<file path="src/rtl/cpu_pkg.sv">
// Shared CPU constants used by the front-end blocks.
// Fetch queue sizing and the architectural reset PC live here.
package cpu_pkg;

   localparam logic [31:0] RESET_PC = 32'h0040_0000;
   localparam int          FQ_DEPTH = 4;
   localparam int          INSTR_W  = 32;

endpackage

</file>
<file path="src/rtl/fq_regfile.sv">
// Fetch queue entry storage: one write port, one async read port.
// No reset; entry validity is tracked by the owner's count.
module fq_regfile
   import cpu_pkg::*;
#(
   parameter int DEPTH = FQ_DEPTH,
   parameter int DW    = 2 * INSTR_W,
   parameter int AW    = $clog2(DEPTH)
) (
   input  logic          clock,
   input  logic          we,
   input  logic [AW-1:0] waddr,
   input  logic [DW-1:0] wdata,
   input  logic [AW-1:0] raddr,
   output logic [DW-1:0] rdata
);

   logic [DW-1:0] mem [DEPTH];

   always_ff @(posedge clock) begin
      if (we)
         mem[waddr] <= wdata;
   end

   assign rdata = mem[raddr];

endmodule

</file>
<file path="src/rtl/fetch_queue.sv">
// Fetch-to-decode instruction queue with flush and PC-hold stall.
// Handshake outputs depend only on registered count (no bypass).
module fetch_queue
   import cpu_pkg::*;
#(
   parameter int DEPTH = FQ_DEPTH,
   parameter int WIDTH = INSTR_W
) (
   input  logic                       clock,
   input  logic                       reset,
   input  logic                       flush,
   input  logic                       enq_valid,
   input  logic [WIDTH-1:0]           enq_pc,
   input  logic [WIDTH-1:0]           enq_instr,
   output logic                       enq_ready,
   output logic                       stall_signal,
   output logic                       deq_valid,
   output logic [WIDTH-1:0]           deq_pc,
   output logic [WIDTH-1:0]           deq_instr,
   input  logic                       deq_ready,
   output logic [$clog2(DEPTH):0]     count
);

   localparam int PW = $clog2(DEPTH);
   localparam int CW = PW + 1;
   localparam logic [CW-1:0] FULL = CW'(DEPTH);

   logic [PW-1:0]      rd_ptr;
   logic [PW-1:0]      wr_ptr;
   logic [CW-1:0]      cnt;
   logic [2*WIDTH-1:0] rd_data;
   logic               enq_fire;
   logic               deq_fire;

   assign enq_ready    = (cnt != FULL);
   assign stall_signal = ~enq_ready;
   assign deq_valid    = (cnt != '0);
   assign count        = cnt;

   assign enq_fire = enq_valid & enq_ready;
   assign deq_fire = deq_valid & deq_ready;

   always_ff @(posedge clock or posedge reset) begin
      if (reset) begin
         rd_ptr <= '0;
         wr_ptr <= '0;
         cnt    <= '0;
      end else if (flush) begin
         rd_ptr <= '0;
         wr_ptr <= '0;
         cnt    <= '0;
      end else begin
         if (enq_fire)
            wr_ptr <= wr_ptr + PW'(1);
         if (deq_fire)
            rd_ptr <= rd_ptr + PW'(1);
         case ({enq_fire, deq_fire})
            2'b10:   cnt <= cnt + CW'(1);
            2'b01:   cnt <= cnt - CW'(1);
            default: cnt <= cnt;
         endcase
      end
   end

   fq_regfile #(
      .DEPTH (DEPTH),
      .DW    (2 * WIDTH),
      .AW    (PW)
   ) u_regfile (
      .clock (clock),
      .we    (enq_fire & ~flush),
      .waddr (wr_ptr),
      .wdata ({enq_pc, enq_instr}),
      .raddr (rd_ptr),
      .rdata (rd_data)
   );

   // Empty queue presents zeros rather than stale storage.
   assign {deq_pc, deq_instr} = deq_valid ? rd_data : '0;

endmodule

</file>
<file path="config.mk">
export PLATFORM = asap7
export DESIGN_NAME = fetch_queue
export DESIGN_NICKNAME = d
export VERILOG_FILES = /design/src/rtl/cpu_pkg.sv /design/src/rtl/fq_regfile.sv /design/src/rtl/fetch_queue.sv
export SDC_FILE = /design/constraint.sdc
export NUM_CORES = 1
export LEC_CHECK = 0
export ABC_AREA = 1
export BUFFER_PORTS_ARGS = -buffer_cell BUFx2_ASAP7_75t_R
export CAP_MARGIN = 20
export CORE_UTILIZATION = 60
export CORNER = BC
export DETAILED_ROUTE_END_ITERATION = 10
export PLACE_DENSITY = 0.81
export REMOVE_ABC_BUFFERS = 1
export SLEW_MARGIN = 20
export SYNTH_ARGS = -nofsm -noshare
export SYNTH_HDL_FRONTEND = slang
export SYNTH_HIERARCHICAL = 1
export SYNTH_MINIMUM_KEEP_SIZE = 0
export SYNTH_SLANG_ARGS = --single-unit
</file>
<file path="constraint.sdc">
# times in ps, capacitances in fF
create_clock -name clock -period 270 [get_ports clock]
set_input_delay 27 -clock clock [delete_from_list [all_inputs] [get_ports clock]]
set_output_delay 27 -clock clock [all_outputs]
set_load 2 [all_outputs]
</file>
<file path="asap7_excerpts/config.mk">
# Some lines of asap7/config.mk
# The design's config.mk overrides what is set with ?=.
export DONT_USE_CELLS          = *x1p*_ASAP7* *xp*_ASAP7*
export DONT_USE_CELLS          += SDF* ICG*
export PLACE_DENSITY ?= 0.60
export MIN_ROUTING_LAYER       ?= M2
export MIN_CLK_ROUTING_LAYER   ?= M4
export MAX_ROUTING_LAYER       ?= M7
</file>
<file path="asap7_excerpts/tech.lef">
# Some lines of asap7/lef/asap7_tech_1x_201209.lef
LAYER M2
  TYPE ROUTING ;
  DIRECTION HORIZONTAL ;
  WIDTH 0.018 ;
  PITCH 0.045 0.036 ;
END M2
LAYER M3
  TYPE ROUTING ;
  DIRECTION VERTICAL ;
  PITCH 0.036 ;
  WIDTH 0.018 ;
END M3
LAYER M4
  TYPE ROUTING ;
  DIRECTION HORIZONTAL ;
  PITCH 0.048 ;
  WIDTH 0.024 ;
END M4
LAYER M5
  TYPE ROUTING ;
  DIRECTION VERTICAL ;
  PITCH 0.048 ;
  WIDTH 0.024 ;
END M5
LAYER M6
  TYPE ROUTING ;
  DIRECTION HORIZONTAL ;
  PITCH 0.064 ;
  WIDTH 0.032 ;
END M6
LAYER M7
  TYPE ROUTING ;
  DIRECTION VERTICAL ;
  PITCH 0.064 ;
  WIDTH 0.032 ;
  TYPE ROUTING ;
  DIRECTION VERTICAL ;
END M7
# Some lines of asap7/lef/asap7sc7p5t_28_R_1x_220121a.lef
SITE asap7sc7p5t
  CLASS CORE ;
  SIZE 0.054 BY 0.270 ;
END asap7sc7p5t
</file>
<file path="asap7_excerpts/setRC.tcl">
# Some lines of asap7/setRC.tcl
# Resistance in kohm and capacitance in fF, per um of wire. Final timing uses extracted values instead.
set_layer_rc -layer M2 -resistance 4.62311E-02 -capacitance 1.84542E-01
set_layer_rc -layer M3 -resistance 3.63251E-02 -capacitance 1.53955E-01
set_layer_rc -layer M4 -resistance 2.03083E-02 -capacitance 1.89434E-01
set_layer_rc -layer M5 -resistance 1.93005E-02 -capacitance 1.71593E-01
set_layer_rc -layer M6 -resistance 1.18619E-02 -capacitance 1.76146E-01
set_layer_rc -layer M7 -resistance 1.25311E-02 -capacitance 1.47030E-01
set_wire_rc -signal -resistance 3.23151E-02 -capacitance 1.73323E-01
set_wire_rc -clock -resistance 5.13971E-02 -capacitance 1.44549E-01
</file>
<file path="asap7_excerpts/cells.lib">
/* An excerpt, not the whole library; the values are those that the flow read. It holds, for a
   selection of cell families, the type with the most instances after synthesis (run 1). Some cells
   of the worst setup path after synthesis (run 1) are included. Delay tables are given for some
   arcs of that path. Further tables are examples, with their first few index points only. Units and
   nominal conditions, the same in each file, are given once. Other cells, attributes and tables are
   omitted. */
/* asap7/lib/NLDM/asap7sc7p5t_INVBUF_RVT_FF_nldm_220122.lib.gz */
library (asap7sc7p5t_INVBUF_RVT_FF_nldm_211120) {
  delay_model : table_lookup;
  capacitive_load_unit (1,ff);
  leakage_power_unit : "1pW";
  time_unit : "1ps";
  voltage_unit : "1V";
  nom_temperature : 0;
  nom_voltage : 0.77;
  operating_conditions (PVT_0P77V_0C) {
    process : 1;
    temperature : 0;
    voltage : 0.77;
  }
  cell (INVx1_ASAP7_75t_R) {
    area : 0.04374;
    leakage_power () {
      value : 32.6162;
    }
    pin (Y) {
      direction : output;
      function : "!A";
    }
    pin (A) {
      direction : input;
      capacitance : 0.683716;
      rise_capacitance : 0.683678;
      fall_capacitance : 0.683716;
    }
  }
}
/* asap7/lib/NLDM/asap7sc7p5t_OA_RVT_FF_nldm_211120.lib.gz */
library (asap7sc7p5t_OA_RVT_FF_nldm_211120) {
  power_lut_template (power_template_7x7_x1) {
    variable_1 : input_transition_time;
    variable_2 : total_output_net_capacitance;
  }
  cell (OAI21x1_ASAP7_75t_R) {
    area : 0.11664;
    leakage_power () {
      value : 91.5746;
    }
    pin (Y) {
      direction : output;
      function : "(!A1 * !A2) + (!B)";
      internal_power () {
        related_pin : "B";
        when : "(!A1 * A2)";
        rise_power (power_template_7x7_x1) {
          index_1 ("5, 10");
          index_2 ("0.72, 1.44, 2.88");
          values ( \
            "0.448331, 0.457, 0.469057", \
            "0.437945, 0.443176, 0.454229" \
          );
        }
      }
    }
    pin (A1) {
      direction : input;
      capacitance : 1.23921;
      rise_capacitance : 1.23921;
      fall_capacitance : 1.22492;
    }
    pin (A2) {
      direction : input;
      capacitance : 1.07892;
      rise_capacitance : 1.07761;
      fall_capacitance : 1.07892;
    }
    pin (B) {
      direction : input;
      capacitance : 1.37889;
      rise_capacitance : 1.37827;
      fall_capacitance : 1.37889;
    }
  }
}
/* asap7/lib/NLDM/asap7sc7p5t_SIMPLE_RVT_FF_nldm_211120.lib.gz */
library (asap7sc7p5t_SIMPLE_RVT_FF_nldm_250407) {
  lu_table_template (delay_template_7x7) {
    variable_1 : input_net_transition;
    variable_2 : total_output_net_capacitance;
  }
  power_lut_template (power_template_7x7) {
    variable_1 : input_transition_time;
    variable_2 : total_output_net_capacitance;
  }
  cell (NAND2x2_ASAP7_75t_R) {
    area : 0.1458;
    pin (Y) {
      direction : output;
      function : "(!A) + (!B)";
      timing () {
        related_pin : "A";
        timing_sense : negative_unate;
        timing_type : combinational;
        cell_fall (delay_template_7x7) {
          index_1 ("5, 10, 20, 40, 80, 160, 320");
          index_2 ("1.44, 2.88, 5.76, 11.52, 23.04, 46.08, 92.16");
          values ( \
            "5.64315, 7.15703, 10.1113, 15.9659, 27.6464, 50.9501, 97.5674", \
            "6.47203, 8.15721, 11.1602, 17.0432, 28.7303, 52.0622, 98.6618", \
            "7.55502, 9.50071, 12.9205, 19.0294, 30.757, 54.0853, 100.771", \
            "8.84472, 11.3247, 15.4334, 22.4071, 34.7201, 58.1157, 104.785", \
            "9.82737, 13.1816, 18.6241, 27.1977, 41.3642, 66.0782, 112.858", \
            "9.48937, 14.1898, 21.6248, 33.0977, 50.7967, 79.3096, 128.75", \
            "6.15772, 12.6646, 22.8923, 38.6075, 62.0056, 97.6461, 154.945" \
          );
        }
      }
    }
    pin (A) {
      direction : input;
      capacitance : 2.09909;
      rise_capacitance : 2.09909;
      fall_capacitance : 2.03619;
    }
    pin (B) {
      direction : input;
      capacitance : 2.22176;
      rise_capacitance : 2.21795;
      fall_capacitance : 2.22176;
    }
  }
  cell (NOR2x1_ASAP7_75t_R) {
    area : 0.08748;
    cell_leakage_power : 45.8729;
    leakage_power () {
      value : 45.8729;
    }
    pin (Y) {
      direction : output;
      function : "(!A * !B)";
      internal_power () {
        related_pin : "B";
        rise_power (power_template_7x7) {
          index_1 ("5, 10, 20");
          index_2 ("0.72, 1.44, 2.88");
          values ( \
            "0.582777, 0.596245, 0.607077", \
            "0.567803, 0.578972, 0.593691", \
            "0.565157, 0.570824, 0.580211" \
          );
        }
      }
    }
    pin (A) {
      direction : input;
      capacitance : 1.08944;
      rise_capacitance : 1.05275;
      fall_capacitance : 1.08944;
    }
    pin (B) {
      direction : input;
      capacitance : 1.10419;
      rise_capacitance : 1.10419;
      fall_capacitance : 1.10223;
    }
  }
}
/* asap7/lib/NLDM/asap7sc7p5t_SEQ_RVT_FF_nldm_220123.lib */
library (asap7sc7p5t_SEQ_RVT_FF_nldm_220123) {
  lu_table_template (delay_template_7x7) {
    variable_1 : input_net_transition;
    variable_2 : total_output_net_capacitance;
  }
  cell (DFFASRHQNx1_ASAP7_75t_R) {
    area : 0.37908;
    pin (QN) {
      direction : output;
      function : "IQN";
      timing () {
        related_pin : "CLK";
        timing_sense : non_unate;
        timing_type : rising_edge;
        cell_rise (delay_template_7x7) {
          index_1 ("5, 10, 20, 40, 80, 160, 320");
          index_2 ("0.72, 1.44, 2.88, 5.76, 11.52, 23.04, 46.08");
          values ( \
            "36.9439, 40.4758, 46.3054, 55.9834, 72.4464, 103.23, 163.707", \
            "38.459, 42.001, 47.8334, 57.5094, 74.0094, 104.727, 165.441", \
            "41.1668, 44.7092, 50.5411, 60.2201, 76.7139, 107.432, 168.159", \
            "45.1073, 48.6359, 54.4694, 64.1477, 80.6348, 111.372, 172.001", \
            "50.24, 53.786, 59.6159, 69.2883, 85.7843, 116.456, 177.253", \
            "56.9003, 60.432, 66.263, 75.9417, 92.3965, 123.158, 183.723", \
            "64.9872, 68.507, 74.3301, 83.9773, 100.474, 131.281, 191.669" \
          );
        }
      }
    }
    pin (CLK) {
      direction : input;
      capacitance : 0.503152;
      rise_capacitance : 0.503152;
      fall_capacitance : 0.502958;
    }
    pin (D) {
      direction : input;
      capacitance : 0.623429;
      rise_capacitance : 0.623429;
      fall_capacitance : 0.620511;
    }
    pin (RESETN) {
      direction : input;
      capacitance : 0.802909;
      rise_capacitance : 0.802909;
      fall_capacitance : 0.800303;
    }
    pin (SETN) {
      direction : input;
      capacitance : 1.16446;
      rise_capacitance : 1.16211;
      fall_capacitance : 1.16446;
    }
    ff (IQN,IQNN) {
      clear : "!SETN";
      clocked_on : "CLK";
      next_state : "!D";
      preset : "!RESETN";
    }
  }
}
</file>
# Yosys cells after proc, flatten, opt, wreduce, memory -nomap -nowiden
# Memories as Yosys holds them, arrays and structs flattened.
# Cells that the tools add are included.
[word_totals]
inputBits = 69
ramBits = 256
register_bits = 7
elab_cells = 29
n_memories = 1
[classes]
addsub = 4
muxes = 9
n_reduce_logical = 4
eq_ne = 3
bitwise = 5
[mem_list]
columns = ["name", "words", "word_bits", "rd", "rd_clocked_by_memory_dff", "wr", "line_no", "text"]
rows = [
  ["u_regfile.mem", 4, 64, 1, 0, 1, "fq_regfile.sv:18", "logic [DW-1:0] mem [DEPTH];"],
]
[op_table]
columns = ["cell", "count"]
rows = [
  ["$mux 64", 1],
  ["$mux 2", 4],
  ["$pmux 3 s2", 1],
  ["$reduce_bool 3->1", 2],
  ["$add 2x1->2 const B", 2],
  ["$reduce_bool 2->1", 2],
  ["$add 3x1->3 const B", 1],
  ["$and 1x1->1", 3],
  ["$mux 3", 1],
  ["$ne 3x3->1 const B", 1],
  ["$sub 3x1->3 const B", 1],
  ["$eq 2x1->1 const B", 1],
  ["$eq 2x2->1 const B", 1],
  ["$mux 1", 2],
  ["$not 1->1", 2],
]

# Logic depth before layout (Yosys ltp)
# Gate-level depths: netlist (run 1).
[depth]
word_depth = 5
ltp_mapped = 9
mapped_depth_nobuf = 7

# By module
# Netlist (run 1), hierarchy kept.
[modules_own_cells]
columns = ["module", "seq_area_each_um2", "cells_each", "instances", "area_per_inst_um2"]
rows = [
  ["fq_regfile", 74.650, 1813, 1, 220.595],
  ["fetch_queue", 2.654, 133, 1, 14.055],
]

# Worst setup path before layout (run 1)
# No wires, ideal clock.
[synth_timing]
path_type = "register -> register"
startpoint = "reg cnt[0], in the netlist count[0]"
endpoint = "mem u_regfile/mem[1][53] (netlist bit)"
path_slack_ps = 44.7
synth_period_minus_slack_ps = 225.3
stages_incl_launch_ff = 9
setup_ps = 14.8
t_arrival_ps = 210.5
cell_sequence = "DFFASRHQNx1 NAND2x2 OAI21x1 NOR2x1 NAND2x1 BUFx3 BUFx2 OAI21x1 OAI21x1"
[synth_via]
elab_chain_cells = 5
[synth_lines]
columns = ["item", "line_no", "text"]
rows = [
  ["start, declared", "fetch_queue.sv:30", "logic [CW-1:0] cnt;"],
  ["start signal, assigned", "fetch_queue.sv:58", "2'b10: cnt <= cnt + CW'(1);"],
  ["start signal, assigned", "fetch_queue.sv:59", "2'b01: cnt <= cnt - CW'(1);"],
  ["start signal, assigned", "fetch_queue.sv:60", "default: cnt <= cnt;"],
  ["$ne 3x3->1", "fetch_queue.sv:35", "assign enq_ready = (cnt != FULL);"],
  ["$and 1x1->1", "fetch_queue.sv:40", "assign enq_fire = enq_valid & enq_ready;"],
  ["$and 1x1->1", "fetch_queue.sv:71", ".we (enq_fire & ~flush),"],
  ["$mux 1", "fq_regfile.sv:21", "if (we)"],
  ["$mux 1 (not written as such)", "fq_regfile.sv:22", "mem[waddr] <= wdata;"],
  ["end, declared", "fq_regfile.sv:18", ""],
]
# Every way passes these cells.

# Final worst setup path (run 1)
[layout_timing]
startpoint = "reg cnt[1], in the netlist count[1]"
endpoint = "mem u_regfile/mem[1][28] (netlist bit)"
# The elaborated chain is that of the path after synthesis.

# The excerpt's cells in the synthesized netlist (run 1)
[synth_cells_by_type]
columns = ["cell", "count", "area_um2"]
rows = [
  ["OAI21x1", 518, 60.420],
  ["INVx1", 337, 14.740],
  ["NOR2x1", 330, 28.868],
  ["DFFASRHQNx1", 7, 2.654],
  ["NAND2x2", 3, 0.437],
  ["types not in the excerpt (21)", 751, 127.531],
  ["total", 1946, 234.651],
]

# Cell delays on the worst setup path before layout (run 1)
# No wires, ideal clock.
[synth_launch]
path_type = "register -> register"
launch_clk_at_ps = 0.0
[synth_path_arcs]
columns = ["cell", "pins", "edges", "in_slew_ps", "output_load_fF", "cell_delay_ps", "t_out_ps"]
rows = [
  ["DFFASRHQNx1", "CLK to QN", "rise to rise", 0.0, 5.64, 54.1, 54.1],
  ["NAND2x2", "A to Y", "rise to fall", 43.2, 4.36, 13.6, 67.7],
  ["OAI21x1", "A2 to Y", "fall to rise", 19.4, 7.65, 28.8, 96.5],
  ["NOR2x1", "B to Y", "rise to fall", 49.9, 2.77, 21.0, 117.5],
  ["NAND2x1", "A to Y", "fall to rise", 25.0, 2.59, 19.4, 136.9],
  ["BUFx3", "A to Y", "rise to rise", 23.8, 9.77, 24.8, 161.7],
  ["BUFx2", "A to Y", "rise to rise", 22.8, 10.78, 30.8, 192.5],
  ["OAI21x1", "A2 to Y", "rise to fall", 34.8, 1.38, 11.6, 204.1],
  ["OAI21x1", "B to Y", "fall to rise", 14.7, 0.62, 6.4, 210.5],
]
[synth_path_end]
t_arrival_ps = 210.5
required_time_ps = 255.2
path_slack_ps = 44.7

==> results of run 1 <==
[timing repair]
item / CTS / global route
endpoints found under the setup margin: 64 / 64
pin swaps: 11 / 0
cloned: 7 / 8
resized for setup: 106 / 55
setup buffers: 8 / 20
hold endpoints to repair: 270 / 0
hold buffers: 273 / 0
[worst reg2reg max path, stage delays in order (launching register included)]
cell         delay (ps)
DFFASRHQNx1          50
NAND2x2              18
OAI21x1              13
NOR2x1               22
NAND2x2              14
BUFx24               31
OAI21x1             121
OAI21x1              14
[per-layer routing]
metal	wire length, um	share of wire (%)	vias to the layer above	track usage, %
M6	0	0	0	0
M1	-	-	6845	-
M7	0	0	-	0
M2	1810	38	9212	27.4
M5	113	2.3	0	1.92
M3	2500	52	835	26.2
M4	389	8.1	119	2.01
[layout make-up]
cell class	instances	area [um^2]	share of cell area [%]
Timing Repair inverter	1	0.0875	0.0309
Timing Repair Buffer	517	46.9	16.6
Inverter	341	15.4	5.43
Clock inverter	1	0.117	0.0412
Clock buffer	55	7.74	2.73
Tie cell	7	0.306	0.108
Tap cell	144	4.20	1.48
Multi-Input combinational cell	1195	131	46.3
Sequential cell	263	77.3	27.3
[placed cells by master, fill, tap and decap left out]
master and n:
INVx8 3, BUFx4 4, NOR2x2 8, INVx1 333, NAND2x2 5, OAI21x1 518, BUFx3 81, BUFx12f 21
INVx3 3, BUFx24 1, NAND3x1 130, BUFx16f 3, AND3x1 2, INVx2 1, BUFx6f 34, INVx6 1
BUFx12 3, BUFx10 1, AOI21x1 4, XNOR2x2 1, AO21x1 1, BUFx8 29, NOR3x1 2, INVx4 1
DFFHQNx1 256, BUFx2 383, XOR2x1 1, NOR2x1 324, TIEHIx1 7, AND2x2 52, BUFx4f 12, DFFASRHQNx1 7
AND2x4 13, OA21x2 4, NAND2x1 130, INVx5 1
[metrics by stage]
stage	cells	utilization, %	area [um^2]
floorplan	1806	-	223
global placement	2152	63.9	245
detailed placement	2152	63.9	245
CTS	2496	72.6	278
global route	2524	73.9	283
finish	2524	73.9	283
[logic make-up after synthesis]
logic type | share of synthesized area, %
AO/OA/AOI/OAI | 26.2
XOR/XNOR | 0.143
buffers and inverters | 11.7
flip-flops | 32.9
other | 0.0186
AND/OR/NAND/NOR | 29.1
[power by group through the flow]
| stage | logic [mW] | clock network (mW) | registers [mW] |
|---|---|---|---|
| after global placement | 2.10 | 0 | 2.45 |
| after detailed placement | 2.12 | 0 | 2.46 |
| after CTS | 2.36 | 1.24 | 2.41 |
| final | 2.47 | 1.24 | 2.41 |
| after global routing | 2.59 | 1.30 | 2.43 |
| after floorplan | 2.06 | 0 | 2.43 |
[registers in the layout, summed over array words and instances (netlist names)]
| signal | cells |
|---|---|
| u_regfile/mem | 256 |
| rd_ptr | 2 |
| wr_ptr | 2 |
| count | 3 |
[how the worst min path moves through the flow]
stage	from	end	slack, ps	cells after the start
6_report	enq_pc[14]	u_regfile/mem[0][46]	7	6
5_1_grt	enq_instr[9]	u_regfile/mem[2][9]	3	6
2_1_floorplan	flush	rd_ptr[1]	24	1
4_1_cts	enq_pc[28]	u_regfile/mem[0][60]	3	6
3_5_place_dp	reset	count[2]	36	2
3_3_place_gp	reset	count[2]	35	2
==> impl_metrics.py, run 1 <==
metrics = {
    "logic_synthesis": {
        "yosysWarnings": 33,
        "synth_flop_cell": "DFFHQNx1",
        "synth_cell_type_count": 26,
        "avgSynthCellArea_um2": 0.121,
        "ys_ff_latch": 263,
        "netlist_area_um2": 235,
        "yosys-top-cells-count": "OAI21x1, INVx1, NOR2x1",
        "synth_most_common_cell": "OAI21x1",
        "synthArstFlopShare_pct": 2.66,
        "yosys-top-cells-area": "DFFHQNx1, OAI21x1, NOR2x1, NAND3x1, INVx1",
        "yosys.area.top_type": "DFFHQNx1",
        "yosys.area.top_type_share_pct": 31.8,
        "syn_inst": 1946,
        "seq_area_frac_synth_pct": 32.9,
    },
    "placement": {
        "pre_cts_slack_ps": 33.2,
        "port_buffers": 138,
        "routabilityCongestion": 0.549,
        "dp.final_hpwl_um": 2900,
    },
    "worst_setup_path": {
        "crit_chain": "NAND2x2 > OAI21x1 > NOR2x1 > NAND2x2 > BUFx24 > OAI21x1 > OAI21x1",
        "crit_top_cell": "OAI21x1",
        "slowest_delay_ps": 50,
        "critPathLaunchType": "register",
        "cp_num_buf_inv": 1,
        "r2r_start": "count[1]",
        "crit_start": "count[1]",
        "path_delay_family": "compound AO/OA/AOI/OAI gates",
        "r2r-end": "u_regfile/mem[1][28]",
        "reg2reg_slack_ps": -18,
        "crit_path_end": "u_regfile/mem[1][28]",
        "cp_max_fo": 128,
        "cp-end-kind": "register",
        "setup.worst_path.class": "reg -> reg",
        "worstPathRequired_ps": 340,
        "worst-r2r-cell-count": 7,
        "arrival_ps": 359,
        "crit_cells": 7,
        "slowest_stage": "DFFASRHQNx1",
    },
    "clocking": {
        "clock-sinks": 263,
        "clk_pin_slew_worst_paths_ps": 13,
        "numCtsBuffers": 31,
        "clockBufferDepth": 3,
        "clk_latency_ps": 75,
        "cts-htree-levels": 1,
        "cts_tree": "built",
        "cts-root-buf": "BUFx4",
    },
    "drt": {
        "drt-wirelength-per-cell_um": 1.91,
        "via_per_inst": 6.74,
        "drc": 0,
        "wirelength_um": 4820,
        "drt-initial-drc-count": 173,
        "firstDrtPassIters": 4,
        "vias": 17000,
        "drtAntennaViolNets": 0,
    },
    "timing": {
        "period_share_pct": 107,
        "slew_viol_final": 0,
        "worst_pin_slew_ps": 271,
        "hold_ws_ps": 7.28,
        "fin_skew_ps": 4.84,
        "hold_viol_final": 0,
        "min_period_ps": 288,
        "fin_tns_setup_ps": -1069,
        "timing.final.ws_setup_ps": -18.4,
        "rsz0062_at_grt": "true",
        "slew_headroom_pct": 15.2,
        "fmax_mhz": 3470,
        "setup_viol": 95,
    },
    "min_path": {
        "min_path_type": "in -> reg",
    },
    "floorplanning": {
        "rows": 72,
        "dieArea_um2": 474,
        "ios": 139,
        "coreArea_um2": 383,
        "start_util_pct": 61.2,
        "die_w_um": 21.8,
        "die_y_um": 21.8,
    },
    "power": {
        "swShare_pct": 36.7,
        "peakVddDrop_mv": 8.71,
        "p_switching_mw": 2.25,
        "clock_power_share_pct": 20.3,
        "power_density_mw_per_mm2": 21600,
        "power_mw": 6.12,
        "internal-power_mw": 3.88,
        "combPwrFrac_pct": 40.3,
        "p_leak_nw": 173,
        "seq_power_share_pct": 39.4,
    },
    "finish": {
        "diodes": 0,
        "area_growth_pct": 20.7,
        "fill_cells": 1875,
        "layout.nets": 2426,
        "drive_gt1_share_pct": 27.9,
    },
    "run": {
        "maxCapViolCount": 0,
    },
    "grt": {
        "grt_pass1_wl_um": 7700,
        "grt_pass1_vias": 16500,
        "grt_overflow": 0,
        "grt_max_degree": 129,
        "grt_usage_pct": 12.0,
    },
    "run_status": {
        "violations": "negative setup slack",
        "outcome": "finished with violations",
    },
}
(Power assumes the default switching activity.)
==> run 2: changes to the inputs <==
--- a/config.mk
+++ b/config.mk
@@ -6,10 +6,12 @@
 export NUM_CORES = 1
 export LEC_CHECK = 0
 export ABC_AREA = 1
+export ABC_CLOCK_PERIOD_IN_PS = 270
 export BUFFER_PORTS_ARGS = -buffer_cell BUFx2_ASAP7_75t_R
 export CAP_MARGIN = 20
 export CORE_UTILIZATION = 60
 export CORNER = BC
+export CTS_BUF_LIST = BUFx8_ASAP7_75t_R
 export DETAILED_ROUTE_END_ITERATION = 10
 export PLACE_DENSITY = 0.81
 export REMOVE_ABC_BUFFERS = 1
==> run 2 against run 1 <==
Net effect: global-route usage decreased by 0.40 points; clock-buffer cell count shrank 14; worst setup slack better by 12 ps; via count fell by 4.0%; clock skew is 0.97 ps lower; the flow still finishes with violations (negative setup slack); critical path depth grew 1; total power down 2.0%; largest cell class unchanged.
==> impl_metrics.py, run 2 (synthesized netlist as in run 1, its figures left out) <==
metrics = {
    "run_status": {
        "outcome": "finished with violations",
        "violations": "negative setup slack",
    },
    "timing": {
        "worst_pin_slew_ps": 235,
        "period_share_pct": 103,
        "fin_skew_ps": 3.87,
        "rsz0062_at_grt": "true",
        "fmax_mhz": 3610,
        "timing.final.ws_setup_ps": -6.83,
        "hold_viol_final": 0,
        "slew_viol_final": 0,
        "fin_tns_setup_ps": -126,
        "min_period_ps": 277,
        "setup_viol": 51,
        "hold_ws_ps": 5.31,
        "slew_headroom_pct": 26.4,
    },
    "floorplanning": {
        "die_w_um": 21.8,
        "start_util_pct": 61.2,
        "ios": 139,
        "rows": 72,
        "dieArea_um2": 474,
        "die_y_um": 21.8,
        "coreArea_um2": 383,
    },
    "placement": {
        "dp_cells": 2152,
        "port_buffers": 138,
        "routabilityCongestion": 0.549,
        "dp.final_hpwl_um": 2900,
    },
    "worst_setup_path": {
        "crit_chain": "INVx3 > INVx8 > BUFx12f > NOR2x1 > NOR2x1 > NOR2x1 > AND2x2 > BUFx2",
        "critPathLaunchType": "register",
        "path_delay_family": "buffers and inverters",
        "crit_top_cell": "NOR2x1",
        "arrival_ps": 250,
        "slowest_delay_ps": 49,
        "worstPathRequired_ps": 243,
        "slowest_stage": "DFFASRHQNx1",
        "cp-end-kind": "primary output",
        "cp_num_buf_inv": 4,
        "setup.worst_path.class": "reg -> out",
        "cp_max_fo": 18,
    },
    "clocking": {
        "cts-htree-levels": 1,
        "numCtsBuffers": 31,
        "cts-root-buf": "BUFx8",
        "clk_pin_slew_worst_paths_ps": 13,
        "clk_latency_ps": 64,
        "clockBufferDepth": 3,
        "clock-sinks": 263,
        "cts_tree": "built",
    },
    "finish": {
        "largest_register_ffs": 256,
        "diodes": 0,
        "regMostFlops": "u_regfile/mem",
        "area_growth_pct": 15.4,
        "layout.nets": 2276,
        "drive_gt1_share_pct": 22.4,
        "layout_commonest_cell": "OAI21x1",
        "layout_common_cells": "OAI21x1, INVx1, NOR2x1",
        "final-instance-count-excl-fill": 2374,
        "fill_cells": 1983,
    },
    "power": {
        "p_leak_nw": 164,
        "power_density_mw_per_mm2": 22200,
        "peakVddDrop_mv": 7.62,
    },
    "drt": {
        "firstDrtPassIters": 3,
        "drtAntennaViolNets": 0,
        "drt-wirelength-per-cell_um": 1.94,
        "drt-initial-drc-count": 169,
        "drc": 0,
        "vias": 16300,
        "via_per_inst": 6.88,
        "wirelength_um": 4610,
    },
    "min_path": {
        "min_path_type": "in -> reg",
    },
    "grt": {
        "grt_overflow": 0,
        "grt_pass1_wl_um": 7450,
        "grt_usage_pct": 11.6,
        "grt_pass1_vias": 15800,
        "grt_max_degree": 129,
    },
    "run": {
        "maxCapViolCount": 0,
    },
}
run 2: worst min-delay path, delay by kind of cell:
| family | cells | cell delay [ps] |
|---|---|---|
| AO/OA/AOI/OAI | 1 | 7 |
| buffers and inverters | 4 | 48 |
run 2: layer usage:
| layer | routed length [um] | part of all wire [%] | GRT usage (%) | vias up |
|---|---|---|---|---|
| M7 | 0 | 0 | 0 | - |
| M6 | 0 | 0 | 0 | 0 |
| M5 | 116 | 2.5 | 1.98 | 0 |
| M4 | 372 | 8.1 | 2.16 | 122 |
| M3 | 2360 | 51 | 24.9 | 772 |
| M2 | 1770 | 38 | 26.7 | 8897 |
| M1 | - | - | - | 6545 |
run 2: power by group:
group	total, mW	leakage [nW]	switching [mW]	internal [mW]
Sequential	2.41	41.4	0.288	2.12
Clock	1.24	6.60	0.543	0.696
Combinational	2.36	115	1.38	0.978
Total	6.00	164	2.21	3.80
run 2: cell type report:
cell class              count  area (um^2)  share of cell area [%]
inverters                 341         15.4                    5.68
repair buffers            367         34.6                    12.8
flip-flops and latches    263         77.3                    28.6
clock inverters            15        0.758                   0.280
multi-input cells        1195          131                    48.3
well taps                 144         4.20                    1.55
repair inverters            1       0.0875                  0.0323
clock buffers              41         7.17                    2.65
tie cells                   7        0.306                   0.113
run 2: worst paths after layout:
kind	from	depth (start not counted)	slack, ps	end
setup / recovery	rd_ptr[0]	8	-7	deq_instr[25]
max in group asynchronous	reset	6	243	rd_ptr[1]
hold / removal	enq_instr[26]	5	5	u_regfile/mem[1][26]
min in group asynchronous	reset	6	13	count[0]
hold reg to reg	u_regfile/mem[3][9]	3	45	u_regfile/mem[3][9]
setup reg to reg	count[1]	7	-1	u_regfile/mem[3][21]
run 2: timing repair:
| action | CTS | global route |
|---|---|---|
| setup buffers | 8 | 10 |
| hold endpoints to repair | 270 | 0 |
| hold buffers | 138 | 0 |
| pin swaps | 11 | 14 |
| setup endpoints to repair | 64 | 64 |
| cloned | 5 | 5 |
| gates resized for setup | 64 | 67 |
run 2: per-stage QoR:
step / setup WS, ps / util [%] / total power, mW / cell area, um^2
after floorplan: -1430 / - / 4.49 / 223
after global placement: 37.5 / 63.9 / 4.55 / 245
after detailed placement: 33.2 / 63.9 / 4.58 / 245
after CTS: -3.74 / 69.7 / 5.93 / 267
after global routing: -15.6 / 70.7 / 6.20 / 271
final: -6.83 / 70.7 / 6.00 / 271
==> run 3: changes to the inputs <==
--- a/config.mk
+++ b/config.mk
@@ -5,7 +5,6 @@
 export SDC_FILE = /design/constraint.sdc
 export NUM_CORES = 1
 export LEC_CHECK = 0
-export ABC_AREA = 1
 export ABC_CLOCK_PERIOD_IN_PS = 270
 export BUFFER_PORTS_ARGS = -buffer_cell BUFx2_ASAP7_75t_R
 export CAP_MARGIN = 20
@@ -13,7 +12,7 @@
 export CORNER = BC
 export CTS_BUF_LIST = BUFx8_ASAP7_75t_R
 export DETAILED_ROUTE_END_ITERATION = 10
-export PLACE_DENSITY = 0.81
+export PLACE_DENSITY = 0.82
 export REMOVE_ABC_BUFFERS = 1
 export SLEW_MARGIN = 20
 export SYNTH_ARGS = -nofsm -noshare
==> run 3 against run 2 <==
Net effect: the flow still finishes with violations (negative setup slack); critical endpoint is now deq_instr[11]; total power fell by 10%; wire length fell by 8.5%; clock-buffer cell count fell by 6; via count fell by 12%; global-route usage rose by 1.2 points; critical path type unchanged; die area fell by 17%; maximum frequency fell by 2.1%; sequential power rose by 4%; largest cell class unchanged.
==> impl_metrics.py, run 3 <==
metrics = {
    "timing": {
        "hold_viol_final": 0,
        "slew_viol_final": 0,
        "period_share_pct": 105,
        "setup_viol": 62,
        "worst_pin_slew_ps": 167,
        "min_period_ps": 283,
        "fin_skew_ps": 3.54,
        "fin_tns_setup_ps": -407,
        "hold_ws_ps": 2.32,
        "timing.final.ws_setup_ps": -12.6,
        "rsz0062_at_grt": "true",
        "slew_headroom_pct": 47.9,
        "fmax_mhz": 3540,
    },
    "finish": {
        "drive_gt1_share_pct": 44.7,
        "layout_commonest_cell": "DFFHQNx1",
        "fill_cells": 1658,
        "layout_common_cells": "DFFHQNx1, BUFx2, INVx1",
        "largest_register_ffs": 256,
        "diodes": 0,
        "layout.nets": 1835,
        "regMostFlops": "u_regfile/mem",
        "final-instance-count-excl-fill": 1916,
        "post-route-util_pct": 69.2,
        "area_growth_pct": 13.0,
    },
    "drt": {
        "drt-wirelength-per-cell_um": 2.20,
        "drc": 0,
        "drt-initial-drc-count": 358,
        "drtAntennaViolNets": 0,
        "vias": 14400,
        "via_per_inst": 7.53,
        "firstDrtPassIters": 4,
        "wirelength_um": 4220,
    },
    "logic_synthesis": {
        "synthArstFlopShare_pct": 2.66,
        "synth_cell_type_count": 33,
        "yosysWarnings": 33,
        "syn_inst": 1547,
        "yosys-top-cells-count": "DFFHQNx1, INVx1, OA21x2",
        "avgSynthCellArea_um2": 0.124,
        "yosys.area.top_type": "DFFHQNx1",
        "seq_area_frac_synth_pct": 40.4,
        "ys_ff_latch": 263,
        "yosys.area.top_type_share_pct": 39.0,
        "netlist_area_um2": 192,
        "synth_most_common_cell": "DFFHQNx1",
        "yosys-top-cells-area": "DFFHQNx1, OA21x2, NAND2x1, AO21x1, INVx1",
        "synth_flop_cell": "DFFHQNx1",
    },
    "clocking": {
        "clk_latency_ps": 63,
        "numCtsBuffers": 29,
        "cts-htree-levels": 1,
        "clock-sinks": 263,
        "clk_pin_slew_worst_paths_ps": 13,
        "clockBufferDepth": 3,
        "cts-root-buf": "BUFx8",
        "cts_tree": "built",
    },
    "run_status": {
        "violations": "negative setup slack",
        "outcome": "finished with violations",
    },
    "floorplanning": {
        "coreArea_um2": 313,
        "start_util_pct": 61.2,
        "die_w_um": 19.9,
        "ios": 139,
        "dieArea_um2": 395,
        "rows": 65,
        "die_y_um": 19.9,
    },
    "placement": {
        "routabilityCongestion": 0.533,
        "dp_cells": 1716,
        "dp.final_hpwl_um": 2310,
        "port_buffers": 138,
    },
    "worst_setup_path": {
        "setup.worst_path.class": "reg -> out",
        "cp-end-kind": "primary output",
        "cp_max_fo": 41,
        "critPathLaunchType": "register",
        "arrival_ps": 256,
        "worstPathRequired_ps": 243,
    },
    "grt": {
        "grt_pass1_wl_um": 6590,
        "grt_pass1_vias": 13400,
        "grt_max_degree": 78,
        "grt_usage_pct": 12.7,
        "grt_overflow": 0,
    },
    "power": {
        "p_leak_nw": 140,
        "power_density_mw_per_mm2": 25000,
        "peakVddDrop_mv": 6.76,
    },
    "min_path": {
        "min_path_type": "in -> reg",
    },
    "run": {
        "maxCapViolCount": 0,
    },
}
[run 3: cell count changes after synthesis, sizes merged, moves of 129 or more]
cell / change
AO21: +193
INV: -133
OA21: +190
OAI21: -518
NOR2: -267
NAND3: -129
[run 3: power breakdown]
group	internal, mW	switching (mW)	leakage, nW
Combinational	1.02	0.747	95.6
Sequential	2.26	0.254	38.5
Clock	0.596	0.523	5.65
[run 3: timing repair]
| action | in CTS | in global routing |
|---|---|---|
| endpoints found under the setup margin | 64 | 64 |
| setup buffers | 3 | 1 |
| hold buffers | 135 | 0 |
| endpoints found under the hold margin | 236 | 0 |
| cloned | 10 | 0 |
| pin swaps | 1 | 1 |
| gates resized for setup | 50 | 17 |
[run 3: cells by family (layout without fill, tap and decap cells)]
group                  after synthesis  after routing  share of synthesized area (%)
buffers and inverters              352            584                           12.5
other                                1              7                         0.0228
XOR/XNOR                             4              4                          0.358
AND/OR/NAND/NOR                    472            473                           22.8
AO/OA/AOI/OAI                      455            455                           24.0
flip-flops                         263            263                           40.4
[run 3: area by class of cell]
type | count | area [um^2] | share of cell area, %
clock buffers | 35 | 6.12 | 2.83
inverters | 208 | 9.26 | 4.28
repair buffers | 325 | 28.1 | 13.0
tie cells | 7 | 0.306 | 0.141
well taps | 130 | 3.79 | 1.75
clock inverters | 16 | 0.758 | 0.350
flip-flops and latches | 263 | 77.3 | 35.7
multi-input cells | 932 | 90.7 | 41.9
[run 3: final timing paths]
path | from | endpoint | slack, ps | depth (start not counted)
worst max-delay path | rd_ptr[1] | deq_instr[11] | -13 | 7
worst min-delay path | enq_instr[1] | u_regfile/mem[2][1] | 2 | 4
worst max register to register | count[0] | u_regfile/mem[0][41] | 12 | 7
worst min register to register | u_regfile/mem[1][15] | u_regfile/mem[1][15] | 47 | 2
max in group asynchronous | reset | count[0] | 242 | 6
min in group asynchronous | reset | count[2] | 14 | 6
[run 3: metrics by stage]
step                      area (um^2)  setup WS, ps  total power [mW]
after detailed placement          196          19.6              4.21
after global placement            196          23.2              4.20
after global routing              216         -19.2              5.53
final                             216         -12.6              5.40
after CTS                         216         -9.97              5.38
after floorplan                   177          -498              3.99
[run 3: layer usage]
| metal | share of wire (%) | wire length, um | up-vias | GRT usage [%] |
|---|---|---|---|---|
| M1 | - | - | 5593 | - |
| M2 | 37 | 1550 | 7628 | 30.4 |
| M3 | 48 | 2030 | 1081 | 26.5 |
| M4 | 12 | 519 | 120 | 2.44 |
| M5 | 2.8 | 120 | 0 | 2.33 |
| M6 | 0 | 0 | 0 | 0 |
| M7 | 0 | 0 | - | 0 |
[run 3: worst max-delay path, stage by stage (launching register included)]
cell and delay (ps):
DFFASRHQNx1 49, INVx3 18, BUFx10 26, NAND2x1 9
OA211x2 27, AO21x1 18, AND2x2 15, BUFx2 15
